--- config.mk ---
export PLATFORM = asap7
export DESIGN_NAME = aes_inv_key_schedule
export DESIGN_NICKNAME = d
export VERILOG_FILES = /design/src/rtl/aes_inv_key_schedule.sv
export SDC_FILE = /design/constraint.sdc
export NUM_CORES = 1
export LEC_CHECK = 0
export BUFFER_PORTS_ARGS = -buffer_cell BUFx2_ASAP7_75t_R
export CORE_AREA = 0.8 0.8 24.4 24.6
export CORNER = WC
export CTS_CLUSTER_SIZE = 8
export DETAILED_ROUTE_END_ITERATION = 8
export DIE_AREA = 0 0 25.2 25.4
export PLACE_DENSITY = 0.92
export SYNTH_ARGS = -nofsm -noshare
export SYNTH_HDL_FRONTEND = slang
export SYNTH_SLANG_ARGS = --single-unit
--- constraint.sdc ---
# times in ps, capacitances in fF
create_clock -name Clk -period 880 [get_ports Clk]
set_input_delay 0 -clock Clk [delete_from_list [all_inputs] [get_ports Clk]]
set_output_delay 0 -clock Clk [all_outputs]
set_load 1 [all_outputs]
--- src/rtl/aes_inv_key_schedule.sv ---
// aes_inv_key_schedule
// Reverse AES-128 round-key generator for the inverse cipher. Loads the
// round-10 key and walks it back to round 0, one key per Next handshake,
// using the inverse key-expansion step so that no expanded key table is kept.
//
// Optional feature macro: AES_INV_KEY_DERIVE_EN
//   defined   - InKey is the original cipher key; the block runs ten forward
//               expansion steps (DERIVE) to reach round 10 before emitting.
//   undefined - InKey is already the round-10 key; DERIVE does not exist.
//
// state  | meaning
// -------+------------------------------------------------------------
// IDLE   | waiting for Start; Ry=1, Valid=0
// DERIVE | forward-expanding cipher key up to round 10 (macro only)
// EMIT   | Key/Round valid; Next steps down one round, or exits at 0

module aes_inv_key_schedule #(
    parameter int NR = 10
) (
    input  logic         Clk,
    input  logic         Rst,
    input  logic         Start,
    input  logic [127:0] InKey,
    input  logic         Next,
    output logic [127:0] Key,
    output logic [3:0]   Round,
    output logic         Valid,
    output logic         Ry
);

    localparam logic [3:0] LAST_ROUND = 4'(NR);

    // Forward AES S-box, entry 0 in the most significant byte.
    localparam logic [0:255][7:0] SBOX = {
        128'h637c777bf26b6fc53001672bfed7ab76,
        128'hca82c97dfa5947f0add4a2af9ca472c0,
        128'hb7fd9326363ff7cc34a5e5f171d83115,
        128'h04c723c31896059a071280e2eb27b275,
        128'h09832c1a1b6e5aa0523bd6b329e32f84,
        128'h53d100ed20fcb15b6acbbe394a4c58cf,
        128'hd0efaafb434d338545f9027f503c9fa8,
        128'h51a3408f929d38f5bcb6da2110fff3d2,
        128'hcd0c13ec5f974417c4a77e3d645d1973,
        128'h60814fdc222a908846eeb814de5e0bdb,
        128'he0323a0a4906245cc2d3ac629195e479,
        128'he7c8376d8dd54ea96c56f4ea657aae08,
        128'hba78252e1ca6b4c6e8dd741f4bbd8b8a,
        128'h703eb5664803f60e613557b986c11d9e,
        128'he1f8981169d98e949b1e87e9ce5528df,
        128'h8ca1890dbfe6426841992d0fb054bb16
    };

`ifdef AES_INV_KEY_DERIVE_EN
    typedef enum logic [1:0] {IDLE, DERIVE, EMIT} state_t;
`else
    typedef enum logic [1:0] {IDLE, EMIT} state_t;
`endif

    state_t       state_q, state_d;
    logic [127:0] key_q, key_d;
    logic [3:0]   round_q, round_d;

    // SubWord(RotWord(w)): rotate one byte left, then S-box each byte.
    function automatic logic [31:0] sub_rot(input logic [31:0] w);
        logic [31:0] r;
        r = {w[23:0], w[31:24]};
        return {SBOX[r[31:24]], SBOX[r[23:16]], SBOX[r[15:8]], SBOX[r[7:0]]};
    endfunction

    // Round constant for round r, in the top byte of the word.
    function automatic logic [31:0] rcon(input logic [3:0] r);
        logic [7:0] c;
        case (r)
            4'd1:    c = 8'h01;
            4'd2:    c = 8'h02;
            4'd3:    c = 8'h04;
            4'd4:    c = 8'h08;
            4'd5:    c = 8'h10;
            4'd6:    c = 8'h20;
            4'd7:    c = 8'h40;
            4'd8:    c = 8'h80;
            4'd9:    c = 8'h1b;
            4'd10:   c = 8'h36;
            default: c = 8'h00;
        endcase
        return {c, 24'h000000};
    endfunction

    // Recover round r-1 key from round r key; r selects the Rcon that was
    // used to produce round r.
    function automatic logic [127:0] inv_step(input logic [127:0] k,
                                              input logic [3:0]   r);
        logic [31:0] w0, w1, w2, w3, p0, p1, p2, p3;
        w0 = k[127:96];
        w1 = k[95:64];
        w2 = k[63:32];
        w3 = k[31:0];
        p3 = w3 ^ w2;
        p2 = w2 ^ w1;
        p1 = w1 ^ w0;
        p0 = w0 ^ sub_rot(p3) ^ rcon(r);
        return {p0, p1, p2, p3};
    endfunction

`ifdef AES_INV_KEY_DERIVE_EN
    // Produce round r key from round r-1 key.
    function automatic logic [127:0] fwd_step(input logic [127:0] k,
                                              input logic [3:0]   r);
        logic [31:0] w0, w1, w2, w3, w4, w5, w6, w7;
        w0 = k[127:96];
        w1 = k[95:64];
        w2 = k[63:32];
        w3 = k[31:0];
        w4 = w0 ^ sub_rot(w3) ^ rcon(r);
        w5 = w1 ^ w4;
        w6 = w2 ^ w5;
        w7 = w3 ^ w6;
        return {w4, w5, w6, w7};
    endfunction
`endif

    // State, key and round registers; reset clears any partial key.
    always_ff @(posedge Clk or posedge Rst) begin
        if (Rst) begin
            state_q <= IDLE;
            key_q   <= '0;
            round_q <= '0;
        end else begin
            state_q <= state_d;
            key_q   <= key_d;
            round_q <= round_d;
        end
    end

    // Next-state, key and round update.
    always_comb begin
        state_d = state_q;
        key_d   = key_q;
        round_d = round_q;
        case (state_q)
            IDLE: begin
                if (Start) begin
                    key_d = InKey;
`ifdef AES_INV_KEY_DERIVE_EN
                    state_d = DERIVE;
                    round_d = 4'd0;
`else
                    state_d = EMIT;
                    round_d = LAST_ROUND;
`endif
                end
            end
`ifdef AES_INV_KEY_DERIVE_EN
            DERIVE: begin
                key_d   = fwd_step(key_q, round_q + 4'd1);
                round_d = round_q + 4'd1;
                if (round_q == LAST_ROUND - 4'd1) begin
                    state_d = EMIT;
                end
            end
`endif
            EMIT: begin
                // Start is deliberately not looked at here: only Next acts.
                if (Next) begin
                    if (round_q != 4'd0) begin
                        key_d   = inv_step(key_q, round_q);
                        round_d = round_q - 4'd1;
                    end else begin
                        state_d = IDLE;
                    end
                end
            end
            default: state_d = IDLE;
        endcase
    end

    assign Key   = key_q;
    assign Round = round_q;
    assign Valid = (state_q == EMIT);
    assign Ry    = (state_q == IDLE);

endmodule

--- asap7_excerpts/config.mk ---
# Excerpt of asap7/config.mk
# The design's config.mk overrides what is set with ?=.
export DONT_USE_CELLS          = *x1p*_ASAP7* *xp*_ASAP7*
export DONT_USE_CELLS          += SDF* ICG*
export MIN_ROUTING_LAYER       ?= M2
export MIN_CLK_ROUTING_LAYER   ?= M4
export MAX_ROUTING_LAYER       ?= M7
--- asap7_excerpts/tech.lef ---
# Excerpt of asap7/lef/asap7_tech_1x_201209.lef
LAYER M2
  TYPE ROUTING ;
  DIRECTION HORIZONTAL ;
  WIDTH 0.018 ;
  PITCH 0.045 0.036 ;
END M2
LAYER M3
  TYPE ROUTING ;
  DIRECTION VERTICAL ;
  PITCH 0.036 ;
  WIDTH 0.018 ;
END M3
LAYER M4
  TYPE ROUTING ;
  DIRECTION HORIZONTAL ;
  PITCH 0.048 ;
  WIDTH 0.024 ;
END M4
LAYER M5
  TYPE ROUTING ;
  DIRECTION VERTICAL ;
  PITCH 0.048 ;
  WIDTH 0.024 ;
END M5
LAYER M6
  TYPE ROUTING ;
  DIRECTION HORIZONTAL ;
  PITCH 0.064 ;
  WIDTH 0.032 ;
END M6
LAYER M7
  TYPE ROUTING ;
  DIRECTION VERTICAL ;
  PITCH 0.064 ;
  WIDTH 0.032 ;
  TYPE ROUTING ;
  DIRECTION VERTICAL ;
END M7
# Excerpt of asap7/lef/asap7sc7p5t_28_R_1x_220121a.lef
SITE asap7sc7p5t
  CLASS CORE ;
  SIZE 0.054 BY 0.270 ;
END asap7sc7p5t
--- asap7_excerpts/setRC.tcl ---
# Excerpt of asap7/setRC.tcl
# kohm/um and fF/um, for estimates until the routed wires are extracted.
set_layer_rc -layer M2 -resistance 4.62311E-02 -capacitance 1.84542E-01
set_layer_rc -layer M3 -resistance 3.63251E-02 -capacitance 1.53955E-01
set_layer_rc -layer M4 -resistance 2.03083E-02 -capacitance 1.89434E-01
set_layer_rc -layer M5 -resistance 1.93005E-02 -capacitance 1.71593E-01
set_layer_rc -layer M6 -resistance 1.18619E-02 -capacitance 1.76146E-01
set_layer_rc -layer M7 -resistance 1.25311E-02 -capacitance 1.47030E-01
set_wire_rc -signal -resistance 3.23151E-02 -capacitance 1.73323E-01
set_wire_rc -clock -resistance 5.13971E-02 -capacitance 1.44549E-01
--- asap7_excerpts/cells.lib ---
/* Excerpt of the cell library that the flow read, with its values unchanged. Cells: for some kinds
   of gate, the type with the most total area after synthesis (run 1). It also covers part of the
   worst setup path after synthesis (run 1). Delay tables are given for some arcs of that path.
   Where several tables fit an arc's edges, the slowest sets its delay; tables that set no delay on
   this path are left out. Further tables are examples, with their first few index points only. All
   files have the units and conditions of the first. Everything else is left out. */
/* asap7/lib/NLDM/asap7sc7p5t_AO_RVT_SS_nldm_211120.lib.gz */
library (asap7sc7p5t_AO_RVT_SS_nldm_211120) {
  delay_model : table_lookup;
  capacitive_load_unit (1,ff);
  leakage_power_unit : "1pW";
  time_unit : "1ps";
  voltage_unit : "1V";
  input_threshold_pct_fall : 50;
  input_threshold_pct_rise : 50;
  nom_temperature : 100;
  nom_voltage : 0.63;
  output_threshold_pct_fall : 50;
  output_threshold_pct_rise : 50;
  slew_lower_threshold_pct_fall : 10;
  slew_lower_threshold_pct_rise : 10;
  slew_upper_threshold_pct_fall : 90;
  slew_upper_threshold_pct_rise : 90;
  operating_conditions (PVT_0P63V_100C) {
    process : 1;
    temperature : 100;
    voltage : 0.63;
  }
  power_lut_template (power_template_7x7_x1) {
    variable_1 : input_transition_time;
    variable_2 : total_output_net_capacitance;
  }
  cell (AO21x1_ASAP7_75t_R) {
    area : 0.08748;
    leakage_power () {
      value : 1595.57;
    }
    pin (Y) {
      direction : output;
      function : "(A1 * A2) + (B)";
      max_capacitance : 46.08;
      internal_power () {
        related_pin : "B";
        when : "(!A1 * !A2)";
        rise_power (power_template_7x7_x1) {
          index_1 ("5, 10");
          index_2 ("0.72, 1.44");
          values ( \
            "0.0825674, 0.085276", \
            "0.0801757, 0.0829891" \
          );
        }
      }
    }
    pin (A1) {
      direction : input;
      capacitance : 0.514506;
    }
    pin (A2) {
      direction : input;
      capacitance : 0.528252;
    }
    pin (B) {
      direction : input;
      capacitance : 0.529141;
    }
  }
}
/* asap7/lib/NLDM/asap7sc7p5t_INVBUF_RVT_SS_nldm_220122.lib.gz */
library (asap7sc7p5t_INVBUF_RVT_SS_nldm_211120) {
  cell (BUFx2_ASAP7_75t_R) {
    area : 0.0729;
    leakage_power () {
      value : 1885.9;
    }
    pin (Y) {
      direction : output;
      function : "A";
      max_capacitance : 92.16;
    }
    pin (A) {
      direction : input;
      capacitance : 0.5065;
    }
  }
}
/* asap7/lib/NLDM/asap7sc7p5t_OA_RVT_SS_nldm_211120.lib.gz */
library (asap7sc7p5t_OA_RVT_SS_nldm_211120) {
  lu_table_template (delay_template_7x7_x1) {
    variable_1 : input_net_transition;
    variable_2 : total_output_net_capacitance;
  }
  cell (OA211x2_ASAP7_75t_R) {
    area : 0.11664;
    pin (Y) {
      direction : output;
      function : "(A1 * B * C) + (A2 * B * C)";
      max_capacitance : 92.16;
      timing () {
        related_pin : "A2";
        timing_sense : positive_unate;
        timing_type : combinational;
        cell_fall (delay_template_7x7_x1) {
          index_1 ("5, 10, 20, 40, 80, 160, 320");
          index_2 ("1.44, 2.88, 5.76, 11.52, 23.04, 46.08, 92.16");
          values ( \
            "48.666, 54.7872, 64.5092, 80.645, 109.886, 166.202, 278.06", \
            "50.0065, 56.1222, 65.7965, 82.0525, 111.264, 167.607, 279.45", \
            "52.4528, 58.554, 68.2722, 84.5117, 113.744, 170.089, 281.951", \
            "58.2497, 64.3504, 74.0541, 90.2688, 119.549, 175.933, 287.756", \
            "70.5449, 76.6304, 86.3603, 102.518, 131.786, 188.052, 299.871", \
            "88.66, 95.2225, 105.325, 122.179, 151.641, 207.836, 319.654", \
            "113.472, 120.685, 131.54, 148.657, 179.026, 235.326, 346.927" \
          );
        }
      }
    }
    pin (A1) {
      direction : input;
      capacitance : 0.452518;
    }
    pin (A2) {
      direction : input;
      capacitance : 0.481403;
    }
    pin (B) {
      direction : input;
      capacitance : 0.364942;
    }
    pin (C) {
      direction : input;
      capacitance : 0.375156;
    }
  }
  cell (OA21x2_ASAP7_75t_R) {
    area : 0.10206;
    leakage_power () {
      value : 2495.68;
    }
    pin (Y) {
      direction : output;
      function : "(A1 * B) + (A2 * B)";
      max_capacitance : 92.16;
    }
    pin (A1) {
      direction : input;
      capacitance : 0.513005;
    }
    pin (A2) {
      direction : input;
      capacitance : 0.542924;
    }
    pin (B) {
      direction : input;
      capacitance : 0.531608;
    }
  }
}
/* asap7/lib/NLDM/asap7sc7p5t_SEQ_RVT_SS_nldm_220123.lib */
library (asap7sc7p5t_SEQ_RVT_SS_nldm_220123) {
  power_lut_template (passive_power_template_7x1) {
    variable_1 : input_transition_time;
  }
  cell (DFFASRHQNx1_ASAP7_75t_R) {
    area : 0.37908;
    leakage_power () {
      value : 4004.39;
    }
    pin (QN) {
      direction : output;
      function : "IQN";
      max_capacitance : 46.08;
    }
    pin (CLK) {
      direction : input;
      capacitance : 0.433982;
      internal_power () {
        when : "(!D * !RESETN * !SETN * !QN)";
        rise_power (passive_power_template_7x1) {
          index_1 ("5, 10, 20");
          values ( \
            "0.212268, 0.210696, 0.208206" \
          );
        }
      }
    }
    pin (D) {
      direction : input;
      capacitance : 0.527811;
    }
    pin (RESETN) {
      direction : input;
      capacitance : 0.704025;
    }
    pin (SETN) {
      direction : input;
      capacitance : 1.02641;
    }
    ff (IQN,IQNN) {
      clear : "!SETN";
      clocked_on : "CLK";
      next_state : "!D";
      preset : "!RESETN";
    }
  }
}
/* asap7/lib/NLDM/asap7sc7p5t_SIMPLE_RVT_SS_nldm_211120.lib.gz */
library (asap7sc7p5t_SIMPLE_RVT_SS_nldm_211120) {
  lu_table_template (delay_template_7x7_x1) {
    variable_1 : input_net_transition;
    variable_2 : total_output_net_capacitance;
  }
  cell (OR3x1_ASAP7_75t_R) {
    area : 0.08748;
    leakage_power () {
      value : 1201.74;
    }
    pin (Y) {
      direction : output;
      function : "(A) + (B) + (C)";
      max_capacitance : 46.08;
    }
    pin (A) {
      direction : input;
      capacitance : 0.549179;
    }
    pin (B) {
      direction : input;
      capacitance : 0.510903;
    }
    pin (C) {
      direction : input;
      capacitance : 0.511424;
    }
  }
  cell (OR4x1_ASAP7_75t_R) {
    area : 0.10206;
    pin (Y) {
      direction : output;
      function : "(A) + (B) + (C) + (D)";
      max_capacitance : 46.08;
      timing () {
        related_pin : "D";
        timing_sense : positive_unate;
        timing_type : combinational;
        cell_fall (delay_template_7x7_x1) {
          index_1 ("5, 10, 20, 40, 80, 160, 320");
          index_2 ("0.72, 1.44, 2.88, 5.76, 11.52, 23.04, 46.08");
          values ( \
            "56.8821, 63.1783, 73.3117, 90.016, 119.582, 175.923, 287.422", \
            "57.9101, 64.2198, 74.318, 91.0416, 120.609, 176.954, 288.462", \
            "59.705, 66.0229, 76.118, 92.8381, 122.403, 178.752, 290.258", \
            "62.8918, 69.2171, 79.3043, 96.0238, 125.631, 181.93, 293.455", \
            "68.3739, 74.7798, 84.9038, 101.72, 131.353, 187.615, 299.114", \
            "75.2236, 81.9544, 92.5313, 109.861, 140.027, 196.596, 308.073", \
            "85.4376, 92.6479, 103.887, 121.816, 152.666, 209.758, 321.758" \
          );
        }
      }
    }
    pin (A) {
      direction : input;
      capacitance : 0.553988;
    }
    pin (B) {
      direction : input;
      capacitance : 0.50988;
    }
    pin (C) {
      direction : input;
      capacitance : 0.505853;
    }
    pin (D) {
      direction : input;
      capacitance : 0.524946;
    }
  }
  cell (XOR2x2_ASAP7_75t_R) {
    area : 0.16038;
    pin (Y) {
      direction : output;
      function : "(A * !B) + (!A * B)";
      max_capacitance : 92.16;
      timing () {
        related_pin : "B";
        timing_sense : negative_unate;
        timing_type : combinational;
        when : "A";
        cell_rise (delay_template_7x7_x1) {
          index_1 ("5, 10, 20, 40, 80, 160, 320");
          index_2 ("1.44, 2.88, 5.76, 11.52, 23.04, 46.08, 92.16");
          values ( \
            "48.0497, 54.0224, 64.3337, 83.3886, 120.534, 194.388, 341.919", \
            "49.7618, 55.7399, 66.0487, 85.1053, 122.241, 196.098, 343.629", \
            "53.2917, 59.2748, 69.5745, 88.6406, 125.774, 199.636, 347.158", \
            "59.9333, 65.8999, 76.2168, 95.2754, 132.416, 206.286, 353.81", \
            "69.838, 75.7896, 86.1243, 105.15, 142.285, 216.159, 363.678", \
            "83.8464, 89.8655, 100.182, 119.226, 156.364, 230.307, 377.755", \
            "102.934, 108.948, 119.326, 138.453, 175.631, 249.431, 397.015" \
          );
        }
      }
    }
    pin (A) {
      direction : input;
      capacitance : 0.847255;
    }
    pin (B) {
      direction : input;
      capacitance : 0.901156;
    }
  }
}
# [After elaboration in Yosys (flattened, before gate mapping)]
# Memories as Yosys holds them, arrays and structs flattened.
# Index checks and enable logic that the tools add are counted.
[totals] reg_bits=134 latchBits=0 ram_bits=0 romBits=8320 in_bits=132 out_inout_bits=134 word_cells=55 memories=5
[memory_table] name="(no name shown)" depth=256 word_bits=8 rd=1 rd_ports_with_merged_regs=0 write_ports=0 line_no="67" source="return {SBOX[r[31:24]], SBOX[r[23:16]], SBOX[r[15:8]], SBOX[r[7:0]]};"
[memory_table] name="(no name shown)" depth=256 word_bits=8 rd=1 rd_ports_with_merged_regs=0 write_ports=0 line_no="67"
[memory_table] name="(no name shown)" depth=256 word_bits=8 rd=1 rd_ports_with_merged_regs=0 write_ports=0 line_no="67"
[memory_table] name="(no name shown)" depth=256 word_bits=8 rd=1 rd_ports_with_merged_regs=0 write_ports=0 line_no="67"
[memory_table] name="(no name shown)" depth=16 word_bits=8 rd=1 rd_ports_with_merged_regs=0 write_ports=0 line_no="73" source="case (r)"
[classes] addsub=1 mul=0 n_div=0 order_cmp=4 n_eq_ne=5 shift=0 mux=23 n_bitwise=9 n_reduce_logical=5
[ops] op="$mux 128" count=3
[ops] op="$pmux 128 s2" count=1
[ops] op="$xor 32x32->32" count=5
[ops] op="$mux 8" count=11
[ops] op="$ge 9x9->1 const B" count=4
[ops] op="$not 8->9" count=4
[ops] op="$mux 4" count=3
[ops] op="$pmux 4 s2" count=1
[ops] op="$mux 2" count=3
[ops] op="$ne 2x2->1 const B" count=3
[ops] op="$pmux 2 s2" count=1
[ops] op="$reduce_and 4->1" count=1
[ops] op="$reduce_bool 4->1" count=1
[ops] op="$sub 4x1->4 const B" count=1
[ops] op="$reduce_and 3->1" count=1
[ops] op="$eq 2x1->1 const B" count=1
[ops] op="$logic_not 2->1" count=1
[ops] op="$ne 2x1->1 const B" count=1
[ops] op="$reduce_bool 2->1" count=1

# [Longest topological paths before layout]
# Gate-level depths: netlist (run 1).
[logic_depth] ltp_word=10 mapped_depth=13 mapped_depth_nobuf=9

# [Least setup slack after synthesis (run 1)]
# No wires, ideal clock.
[synth_path] path_kind="register to register" start="register key_q[32], in the netlist Key[32]" end="register key_q[110], in the netlist Key[110]" setup_time_ps=35.6 t_arrival_ps=595.4 t_required_ps=844.4 path_slack_ps=249.0 path_stages_with_launch=12 n_path_buf=2 period_less_slack_ps=631.0 cell_sequence="DFFASRHQNx1 > XOR2x2 > BUFx6f > BUFx3 > NAND2x1 > OR3x1 > AO21x1 > OA211x2 > OR4x1 > OA211x2 > AOI21x1 > OA222x2"
[synth_between] elab_chain_cells=10
[synth_rtl] element="start, declared" line_no="60" source="logic [127:0] key_q, key_d;"
[synth_rtl] element="start signal, assigned" line_no="130" source="key_q <= key_d;"
[synth_rtl] element="$xor 32x32->32" line_no="98" source="p3 = w3 ^ w2;"
[synth_rtl] element="$not 8->9 (implied by the code)" line_no="67"
[synth_rtl] element="$mem_v2 256x8"
[synth_rtl] element="$mux 8 (implied by the code) (2 in a row)" line_no="67"
[synth_rtl] element="$xor 32x32->32 (2 in a row)" line_no="101" source="p0 = w0 ^ sub_rot(p3) ^ rcon(r);"
[synth_rtl] element="$mux 128" line_no="165" source="if (round_q != 4'd0) begin"
[synth_rtl] element="$mux 128" line_no="164" source="if (Next) begin"
[synth_rtl] element="$pmux 128 s2" line_no="140" source="case (state_q)"
# No other way between the ends. The select of a mux whose other input is x is not followed.
# A chain may end at the register's enable or synchronous reset.

# [Worst setup path after layout (run 1)]
[layout_path] start="register key_q[44], in the netlist Key[44]" end="register key_q[117], in the netlist Key[117]"
# The elaborated chain is that of the path after synthesis.

# [The excerpt's cells in the synthesized netlist (run 1)]
[synth_cell_usage] cell="DFFASRHQNx1" count=133 total_area_um2=50.418
[synth_cell_usage] cell="AO21x1" count=443 total_area_um2=38.754
[synth_cell_usage] cell="OA21x2" count=235 total_area_um2=23.984
[synth_cell_usage] cell="BUFx2" count=324 total_area_um2=23.620
[synth_cell_usage] cell="OA211x2" count=179 total_area_um2=20.879
[synth_cell_usage] cell="OR3x1" count=228 total_area_um2=19.945
[synth_cell_usage] cell="OR4x1" count=59 total_area_um2=6.022
[synth_cell_usage] cell="XOR2x2" count=35 total_area_um2=5.613
[synth_cell_usage] cell="other types (37)" count=1393 total_area_um2=150.859
[synth_cell_usage] cell="all cells" count=3029 total_area_um2=340.093

# [Cell delays on the worst setup path before layout (run 1)]
# No wires, ideal clock.
[synth_path_start] path_kind="register to register" launch_clock_arrival_ps=0.0
[synth_path_arcs] cell="DFFASRHQNx1" arc="CLK -> QN" edge_in_out="rise -> fall" input_slew_ps=0.0 fanout=4 output_load_fF=3.38 cell_delay_ps=105.6 t_out_ps=105.6
[synth_path_arcs] cell="XOR2x2" arc="B -> Y" edge_in_out="fall -> rise" input_slew_ps=64.8 fanout=2 output_load_fF=1.63 cell_delay_ps=66.8 t_out_ps=172.5
[synth_path_arcs] cell="BUFx6f" arc="A -> Y" edge_in_out="rise -> rise" input_slew_ps=22.3 fanout=10 output_load_fF=6.73 cell_delay_ps=31.7 t_out_ps=204.2
[synth_path_arcs] cell="BUFx3" arc="A -> Y" edge_in_out="rise -> rise" input_slew_ps=22.2 fanout=10 output_load_fF=6.74 cell_delay_ps=40.5 t_out_ps=244.7
[synth_path_arcs] cell="NAND2x1" arc="A -> Y" edge_in_out="rise -> fall" input_slew_ps=38.0 fanout=7 output_load_fF=3.46 cell_delay_ps=31.8 t_out_ps=276.5
[synth_path_arcs] cell="OR3x1" arc="C -> Y" edge_in_out="fall -> fall" input_slew_ps=43.3 fanout=1 output_load_fF=0.53 cell_delay_ps=49.0 t_out_ps=325.4
[synth_path_arcs] cell="AO21x1" arc="A2 -> Y" edge_in_out="fall -> fall" input_slew_ps=17.1 fanout=1 output_load_fF=0.37 cell_delay_ps=29.6 t_out_ps=355.1
[synth_path_arcs] cell="OA211x2" arc="C -> Y" edge_in_out="fall -> fall" input_slew_ps=12.3 fanout=1 output_load_fF=0.52 cell_delay_ps=53.7 t_out_ps=408.8
[synth_path_arcs] cell="OR4x1" arc="D -> Y" edge_in_out="fall -> fall" input_slew_ps=19.8 fanout=2 output_load_fF=1.35 cell_delay_ps=65.2 t_out_ps=474.0
[synth_path_arcs] cell="OA211x2" arc="A2 -> Y" edge_in_out="fall -> fall" input_slew_ps=29.1 fanout=1 output_load_fF=1.06 cell_delay_ps=53.5 t_out_ps=527.5
[synth_path_arcs] cell="AOI21x1" arc="B -> Y" edge_in_out="fall -> rise" input_slew_ps=22.6 fanout=1 output_load_fF=0.48 cell_delay_ps=18.5 t_out_ps=546.0
[synth_path_arcs] cell="OA222x2" arc="C2 -> Y" edge_in_out="rise -> rise" input_slew_ps=21.1 fanout=1 output_load_fF=0.53 cell_delay_ps=49.4 t_out_ps=595.4
[synth_path_end] t_arrival_ps=595.4 t_required_ps=844.4 path_slack_ps=249.0

==> run metrics, run 1 <==
crit end category=register; worst min-delay path category=in2reg; Die Wd=25.2 µm; syn avg cell area=0.112 µm²; Setup TNS=0 ps; #FFs+latches synth=133; synthesized area=340 µm²; IO buf count=265; Core ar.=559 µm²; endpoints failing setup=0; Layout Cells excl Fill=3787; Worst EP required=992 ps; Root Driver=BUFx8; clock-pin slew on the worst setup and hold paths=23 ps; placed inst area=352 µm²; CP max stage cell=XNOR2x2; R2R cell count=11; largest net degree at the start of global routing=103; Worst Path Max Fanout=33; first-pass GRT wire length=18300 µm; global-route usage over all layers=22.4%; post-synthesis cell count=3029; post-DR vias/cell=10.3; post-layout min period=803 ps; M4 WL post-DR=2720 µm; Yosys top cell by area=DFFASRHQNx1; Clock Latency Late Sink=130 ps; gr ovfl total=0; Final Cell Area=390 µm²; CTS tree=done; Slew Limit Fails=0; n_diodes=0; dpl cells=3335; M2 WL=2830 µm; Max-slew headroom=18.1%; max incr delay on CP=132 ps; r2r setup slk=77 ps; Hold EP=Key[16]$_DFFE_PP0P_; M3 Routed Length=5920 µm; GPL Wtd Cong=0.755; Worst EP arrival=915 ps; synth warn=1; Starting DRT DRC Count=2006; nets=3730; Post-synth top cells=AO21x1, BUFx2, OA21x2, OR3x1, NAND2x1; Final period util=91.3%; vias in the first global route=32600; status=complete, no violations; CP Launch Type=register; Yosys top cell area share=14.8%; CTS sink cnt=133; sequential-to-total area share from yosys stat=14.8%; ys flop type=DFFASRHQNx1; # fillers=2419; drt wl/cell=3.34 µm; Synth area leaders=DFFASRHQNx1, AO21x1, OA21x2; reg2reg start=Key[44]$_DFFE_PP0P_; beginning of the worst hold path=InKey[16]; Antenna Nets Post-Route=0; layout cell share with drive strength beyond 1=45.4%; Crit Reg-Reg Endpoint=Key[117]$_DFFE_PP0P_; # DRC=0; CP cell instances=XNOR2x2 > BUFx2 > AO21x1 > OA211x2 > AO21x1 > AO221x1 > AO222x2 > OR3x1 > AND2x2 > OA222x2 > BUFx2; Final Hold Violating Endpoints=0; row count=88; Initial Util=60.8%; Vias=39100; Max Cap Viol=0; drt pass-1 iters=6; area grow syn2layout=14.7%; Die H=25.4 µm; I/O Pins=266; Setup CP Type=reg2reg; CTS buffer count=17; top-count cell post-synth=AO21x1; Die Area=640 µm²; final WL=12700 µm; Worst Hold Depth=5; Distinct cells, synth=45; skew final=18.1 ps; # H-tree levels=4; share of flip-flops with an asynchronous set or reset=100%; hpwl dp=7400 µm; worst slew pin tran=262 ps; clock buffer depth=2; fmax=1250 MHz; RSZ-0062 raised after global routing=false
## cells by family after synthesis
| group | share of synthesized area (%) |
|---|---|
| xor gates and xnor gates | 4.26 |
| DFF | 14.8 |
| other | 0.0129 |
| and+or+nand+nor | 25.4 |
| AOI/OAI and AO/OA | 45.1 |
| adders and majority gates | 0.347 |
| buffers and inverters | 10.1 |
## critical path: cells and delay by family, from the launching register on
family | cells | cell delay, ps
XOR/XNOR | 1 | 132
buffers and inverters | 2 | 127
AND/OR/NAND/NOR | 2 | 83
flip-flops | 1 | 123
AO/OA/AOI/OAI | 6 | 311
## worst max path at each step
stage / cells after the start / slack, ps / to / start
after global routing: 11 / 75 / Key[117]$_DFFE_PP0P_ / Key[40]$_DFFE_PP0P_
after detailed placement: 10 / 138 / Key[110]$_DFFE_PP0P_ / Key[33]$_DFFE_PP0P_
after floorplan: 1 / 247 / Key[0]$_DFFE_PP0P_ / Rst
final: 11 / 77 / Key[117]$_DFFE_PP0P_ / Key[44]$_DFFE_PP0P_
after CTS: 11 / 102 / Key[117]$_DFFE_PP0P_ / Key[44]$_DFFE_PP0P_
after global placement: 10 / 145 / Key[110]$_DFFE_PP0P_ / Key[33]$_DFFE_PP0P_
## state kept, by name, indices dropped and copies added, names as in the netlist
| name | count |
|---|---|
| Key | 128 |
| Round | 4 |
| state_q | 1 |
## final cells by class
class                   count  area, µm²  share of cell area (%)
tie cells                 133       5.82                    1.49
flip-flops and latches    133       50.4                    12.9
inverters                 153       6.78                    1.74
clock buffers              19       5.69                    1.46
repair buffers            782       59.0                    15.1
multi-input cells        2378        255                    65.5
clock inverters            13       1.82                   0.467
well taps                 176       5.13                    1.32
## placed cells by master (no fill, tap or decap), types with 20 or more instances in the layout
| cell | instances |
|---|---|
| INVx1 | 151 |
| DFFASRHQNx1 | 133 |
| BUFx2 | 744 |
| AOI21x1 | 39 |
| OA22x2 | 28 |
| OAI21x1 | 34 |
| AND2x2 | 167 |
| AND3x1 | 139 |
| OA222x2 | 70 |
| XOR2x2 | 35 |
| NAND2x1 | 212 |
| AND4x1 | 52 |
| OR4x1 | 59 |
| AO22x1 | 26 |
| AO221x1 | 108 |
| OA21x2 | 235 |
| OA211x2 | 179 |
| TIEHIx1 | 133 |
| AO32x1 | 88 |
| XNOR2x2 | 52 |
| OR3x1 | 228 |
| BUFx6f | 20 |
| AO21x1 | 443 |
## repair_timing
| action | in CTS | in global routing |
|---|---|---|
| endpoints found under the hold margin | 183 | 8 |
| setup buffers | 0 | 0 |
| hold buffers | 412 | 8 |
## routing by layer
layer / part of all wire, % / vias up / global-route usage [%]
M7: 0.28 / - / 0.498
M2: 22 / 18600 / 44.9
M5: 8.5 / 124 / 9.46
M1: - / 12600 / -
M6: 0.58 / 18 / 0.0294
M4: 21 / 1348 / 9.11
M3: 47 / 6435 / 45.8
## per-stage QoR
step | hold WS (ps) | utilization, % | worst slack [ps]
2_1_floorplan | 13.7 | - | 247
3_3_place_gp | 44.0 | 62.9 | 145
3_5_place_dp | 42.6 | 62.9 | 138
4_1_cts | 0.00870 | 69.6 | 102
5_1_grt | 0.649 | 69.7 | 74.8
6_report | 1.06 | 69.7 | 76.8
Power of run 1 is not shown: default switching activity piles up to over one toggle a cycle in this logic, so the estimate is an artifact.
==> run 2: changes to the inputs <==
--- a/config.mk
+++ b/config.mk
@@ -5,12 +5,13 @@
 export SDC_FILE = /design/constraint.sdc
 export NUM_CORES = 1
 export LEC_CHECK = 0
+export ABC_AREA = 1
 export BUFFER_PORTS_ARGS = -buffer_cell BUFx2_ASAP7_75t_R
-export CORE_AREA = 0.8 0.8 24.4 24.6
+export CORE_AREA = 0.8 0.8 26.4 26.6
 export CORNER = WC
 export CTS_CLUSTER_SIZE = 8
 export DETAILED_ROUTE_END_ITERATION = 8
-export DIE_AREA = 0 0 25.2 25.4
+export DIE_AREA = 0 0 27.2 27.4
 export PLACE_DENSITY = 0.92
 export SYNTH_ARGS = -nofsm -noshare
 export SYNTH_HDL_FRONTEND = slang
==> run 2 against run 1 <==
Global-route usage decreased by 0.63 points. Worst hold slack improved by 3.2 ps. Synthesized cell count increased by 26%. Via count increased by 3.9%. Critical endpoint is now Key[100]$_DFFE_PP0P_. Sequential share of layout area decreased by 1.9 points. Flip-flop and latch count unchanged. Largest cell class unchanged. Synthesized area increased by 18%.
==> run metrics, run 2 <==
synthesized area=403 µm² (+18%); first-pass GRT wire length=20400 µm (+11%); I/O Pins=266 (unchanged); Yosys top cell area share=15.7% (+0.84 points); Die Area=745 µm² (+16%); routing usage on M3=43.5% (-2.3 points); GPL Wtd Cong=0.718 (-4.9%); crit path capture=Key[100]$_DFFE_PP0P_; area grow syn2layout=13.5%; Worst Path Max Fanout=23 (-30%); # H-tree levels=4 (unchanged); row count=95 (+8.0%); M4 Resource Use GR=8.56% (-0.55 points); hpwl dp=9290 µm (+26%); drt wl/cell=2.95 µm (-12%); endpoints failing setup=0 (unchanged); n_diodes=0 (unchanged); Die H=27.4 µm (+7.9%); vias in the first global route=36300 (+11%); pre-CTS WS=144 ps (+5.82 ps); Worst setup startpoint=Key[56]$_DFFE_PP0P_; Setup CP Type=reg2reg; crit end category=register; Distinct cells, synth=37 (-18%); Core ar.=655 µm² (+17%); final WL=13900 µm (+9.8%); Global Route M2 Usage=43.6% (-1.2 points); nets=4593 (+23%); Max Cap Viol=0 (unchanged); Starting DRT DRC Count=922 (-54%); CTS sink cnt=133 (unchanged); Final Hold Violating Endpoints=0 (unchanged); Post-synth top cells=NAND2x1, AOI21x1, OAI21x1, NOR2x1, INVx1; # fillers=2832 (+17%); share of flip-flops with an asynchronous set or reset=100% (unchanged); Die Wd=27.2 µm (+7.9%); skew final=10.3 ps (-7.87 ps); Worst EP required=967 ps (-25 ps); placed inst area=419 µm² (+19%); max FFs per register=128 (unchanged); Yosys top cell by area=AOI21x1; post-DR vias/cell=8.64 (-16%); Post-CTS Setup Inserts=0 (unchanged); Initial Util=61.5% (+0.68 points); Root Driver=BUFx8; r2r setup slk=87 ps (+11 ps); post-layout min period=793 ps (-10.6 ps); Worst EP arrival=880 ps (-35 ps); syn avg cell area=0.105 µm² (-6.1%); Antenna Nets Post-Route=0 (unchanged); Crit Reg-Reg Endpoint=Key[100]$_DFFE_PP0P_; fmax=1260 MHz (+1.3%); commonest non-fill, non-tap cell in the layout=BUFx2; Clock Latency Late Sink=122 ps (-8 ps); Max-slew headroom=13.3% (-4.8 points); gr ovfl total=0 (unchanged); Setup TNS=0 ps (unchanged); # DRC=0 (unchanged); CTS tree=done; clock buffer depth=2 (unchanged); drt pass-1 iters=6 (unchanged); Final Cell Area=457 µm² (+17%); R2R cell count=13 (+2); RSZ-0062 raised after global routing=false; Vias=40700 (+3.9%); worst min-delay path category=in2reg; post-synthesis cell count=3821 (+26%); #FFs+latches synth=133 (unchanged); Final period util=90.1% (-1.2 points); top-count cell post-synth=NAND2x1; status=complete, no violations; clock-pin slew on the worst setup and hold paths=21 ps (about the same); most frequent cells in the layout=BUFx2, NAND2x1, AOI21x1, OAI21x1, NOR2x1; sequential-to-total area share from yosys stat=12.5% (-2.3 points); CP Launch Type=register; worst slew pin tran=277 ps (+15.5 ps); IO buf count=265 (unchanged); ys flop type=DFFASRHQNx1; global-route usage over all layers=21.8% (-0.63 points); most used routing layer=M2; layout cell share with drive strength beyond 1=25.3% (-20 points); synth warn=1 (unchanged); reg2reg start=Key[56]$_DFFE_PP0P_; worst hold margin=4.22 ps (+3.16 ps); worst setup margin=87.5 ps (+10.6 ps); # hold bufs at CTS=407 (-1.2%); Synth area leaders=AOI21x1, OAI21x1, NAND2x1; Slew Limit Fails=0 (unchanged); CTS buffer count=17 (unchanged); largest net degree at the start of global routing=73 (-29%)
-- run 2: worst max-delay path, stage by stage, from the launching register on --
cell and delay [ps]:
DFFASRHQNx1 114, XOR2x2 124, NAND2x1 163, NAND2x1 59
AOI21x1 52, OAI21x1 34, AOI21x1 25, AOI21x1 23
NAND2x1 38, NAND2x1 21, NAND2x1 21, AOI21x1 20
OAI21x1 25, BUFx2 31
-- run 2: cells by family (layout without fill, tap and decap cells) --
| group | after synthesis | count (layout) | share of synthesized area (%) |
|---|---|---|---|
| compound gates | 1607 | 1607 | 43.8 |
| buf+inv | 642 | 1163 | 9.76 |
| flops | 133 | 133 | 12.5 |
| other cells | 1 | 133 | 0.0109 |
| simple gates | 1381 | 1381 | 31.7 |
| xor+xnor | 57 | 57 | 2.27 |
-- run 2: cell type report --
type	instances	area (µm²)	share of cell area, %
Tap cell	238	6.94	1.52
Clock inverter	15	2.73	0.596
Tie cell	133	5.82	1.27
Sequential cell	133	50.4	11.0
Clock buffer	17	5.31	1.16
Timing Repair Buffer	738	55.4	12.1
Multi-Input combinational cell	3045	313	68.4
Inverter	393	17.7	3.87
-- run 2: routing by layer --
| metal | vias to the layer above | wire, µm |
|---|---|---|
| M2 | 20300 | 3450 |
| M1 | 13800 | - |
| M4 | 1050 | 2620 |
| M7 | - | 16 |
| M5 | 31 | 1170 |
| M6 | 6 | 18 |
| M3 | 5446 | 6620 |
-- run 2: through the flow --
step,util (%),std cells
after floorplan,-,3953
after global placement,64.0,4273
after detailed placement,64.0,4273
after CTS,69.8,4712
after global routing,69.8,4712
final,69.8,4712
-- run 2: how the worst min path moves through the flow --
stage | start | cells after the start | to
2_1_floorplan | InKey[105] | 2 | Key[105]$_DFFE_PP0P_
3_3_place_gp | InKey[108] | 3 | Key[108]$_DFFE_PP0P_
3_5_place_dp | InKey[108] | 3 | Key[108]$_DFFE_PP0P_
4_1_cts | InKey[17] | 5 | Key[17]$_DFFE_PP0P_
5_1_grt | InKey[20] | 5 | Key[20]$_DFFE_PP0P_
6_report | InKey[95] | 5 | Key[95]$_DFFE_PP0P_
Power of run 2 is left out for the same reason.
==> run 3: changes to the inputs <==
--- a/config.mk
+++ b/config.mk
@@ -13,6 +13,7 @@
 export DETAILED_ROUTE_END_ITERATION = 8
 export DIE_AREA = 0 0 27.2 27.4
 export PLACE_DENSITY = 0.92
+export REMOVE_ABC_BUFFERS = 1
 export SYNTH_ARGS = -nofsm -noshare
 export SYNTH_HDL_FRONTEND = slang
 export SYNTH_SLANG_ARGS = --single-unit
==> run 3 against run 2 <==
Register-to-register slack got worse by 18 ps. Worst hold slack improved by 1.6 ps. Via count decreased by 0.61%. Non-clock buffer count decreased by 3. Cell area decreased by 0.37%. Maximum frequency decreased by 2.2%. Largest cell class unchanged. Cell count about the same. Critical path depth decreased by 1. First-iteration DRC count increased by 9.5%. Routed wire length decreased by 3.5%. Clock-buffer cell count increased by 2.
==> run metrics, run 3 (synthesis gave the netlist of run 2 again) <==
dpl cells=4285 (+0.28%); CTS sink cnt=133 (unchanged); # fillers=2828 (-0.14%); Max Cap Viol=0 (unchanged); vias in the first global route=35800 (-1.3%); IO buf count=265 (unchanged); gr ovfl total=0 (unchanged); drt wl/cell=2.85 µm (-3.5%); post-DR vias/cell=8.59 (-0.54%); commonest non-fill, non-tap cell in the layout=BUFx2; Die Area=745 µm² (unchanged); largest net degree at the start of global routing=65 (-11%); Clock Latency Late Sink=123 ps (about the same); # DRC=0 (unchanged); nets=4590 (-0.065%); Core ar.=655 µm² (unchanged); Die H=27.4 µm (unchanged); I/O Pins=266 (unchanged); RSZ-0062 raised after global routing=false; final WL=13400 µm (-3.5%); clock-pin slew on the worst setup and hold paths=23 ps (+2 ps); clock buffer depth=2 (unchanged); # hold bufs at CTS=392 (-3.7%); Worst Path Max Fanout=23 (unchanged); Setup CP Type=reg2reg; CTS tree=done; Worst EP required=969 ps (about the same); worst min-delay path category=in2reg; n_diodes=0 (unchanged); Initial Util=61.5% (unchanged); Slew Limit Fails=0 (unchanged); area grow syn2layout=13.1%; hpwl dp=8970 µm (-3.4%); Layout Cells excl Fill=4709 (-0.064%); post-layout min period=811 ps (+18.2 ps); endpoints failing setup=0 (unchanged); Final Hold Violating Endpoints=0 (unchanged); # H-tree levels=4 (unchanged); Starting DRT DRC Count=1010 (+9.5%); Die Wd=27.2 µm (unchanged); Worst EP arrival=900 ps (+20 ps); layout cell share with drive strength beyond 1=25.3% (-0.050 points); worst hold margin=5.85 ps (+1.63 ps); first-pass GRT wire length=19900 µm (-2.5%); Root Driver=BUFx8; Vias=40400 (-0.61%); Final Cell Area=456 µm² (-0.37%); Util after Layout=69.5% (-0.26 points); crit end category=register; global-route usage over all layers=21.1% (-0.71 points); Max-slew headroom=11.3% (-2.0 points); GPL Wtd Cong=0.713 (-0.64%); placed inst area=420 µm² (about the same); CTS buffer count=17 (unchanged); Post-CTS Setup Inserts=0 (unchanged); worst slew pin tran=284 ps (+6.49 ps); max FFs per register=128 (unchanged); fmax=1230 MHz (-2.2%); status=complete, no violations; most frequent cells in the layout=BUFx2, NAND2x1, AOI21x1, OAI21x1, NOR2x1; Final period util=92.1% (+2.1 points); row count=95 (unchanged); CP Launch Type=register; Antenna Nets Post-Route=0 (unchanged); drt pass-1 iters=7 (+1); skew final=11.1 ps (+0.844 ps)
## run 3: cell count changes in the layout (fill, tap and decap cells not counted)
cell / before / now
BUFx6f: 10 / 6
INVx5: 2 / 3
CKINVDCx5p33: 3 / 1
CKINVDCx6p67: 2 / 0
BUFx5: 16 / 11
INVx8: 2 / 0
BUFx8: 1 / 3
BUFx2: 700 / 706
INVx3: 7 / 10
## run 3: area by class of cell
cell class,count,area (µm²),share of cell area [%]
Clock buffer,19,5.66,1.24
Clock inverter,13,1.41,0.310
Inverter,393,17.7,3.88
Multi-Input combinational cell,3045,313,68.7
Sequential cell,133,50.4,11.1
Tap cell,238,6.94,1.52
Tie cell,133,5.82,1.28
Timing Repair Buffer,735,54.7,12.0
## run 3: through the flow
step | worst slack, ps | setup TNS [ps]
floorplan | -1097 | -135808
global placement | 146 | 0
detailed placement | 139 | 0
CTS | 107 | 0
global route | 64.0 | 0
finish | 69.3 | 0
## run 3: final timing paths
check / startpoint / cells after the start / slack (ps) / end
max: Key[56]$_DFFE_PP0P_ / 12 / 69 / Key[101]$_DFFE_PP0P_
max reg2reg: Key[56]$_DFFE_PP0P_ / 12 / 69 / Key[101]$_DFFE_PP0P_
min in group asynchronous: Rst / 6 / 17 / Key[71]$_DFFE_PP0P_
min reg2reg: Round[3]$_DFFE_PP0P_ / 1 / 107 / Round[3]$_DFFE_PP0P_
min: InKey[52] / 5 / 6 / Key[52]$_DFFE_PP0P_
max in group asynchronous: Rst / 6 / 753 / Key[49]$_DFFE_PP0P_
## run 3: metal layers
layer | up-vias | global-route usage (%) | wire length (µm)
M5 | 30 | 6.76 | 702
M7 | - | 0.111 | 9
M3 | 5179 | 43.5 | 6560
M6 | 4 | 0.00847 | 25
M2 | 20600 | 43.9 | 3560
M1 | 13800 | - | -
M4 | 781 | 8.46 | 2550
## run 3: worst max-delay path, stage by stage, from the launching register on
cell and delay (ps):
DFFASRHQNx1 123, XOR2x2 149, NAND2x1 139, NAND2x1 85, AOI21x1 47, INVx1 34, OAI21x1 26, OAI21x1 34
NAND2x1 22, NAND3x1 27, AOI21x1 22, OAI21x1 23, BUFx2 30
Power of run 3 is left out for the same reason.
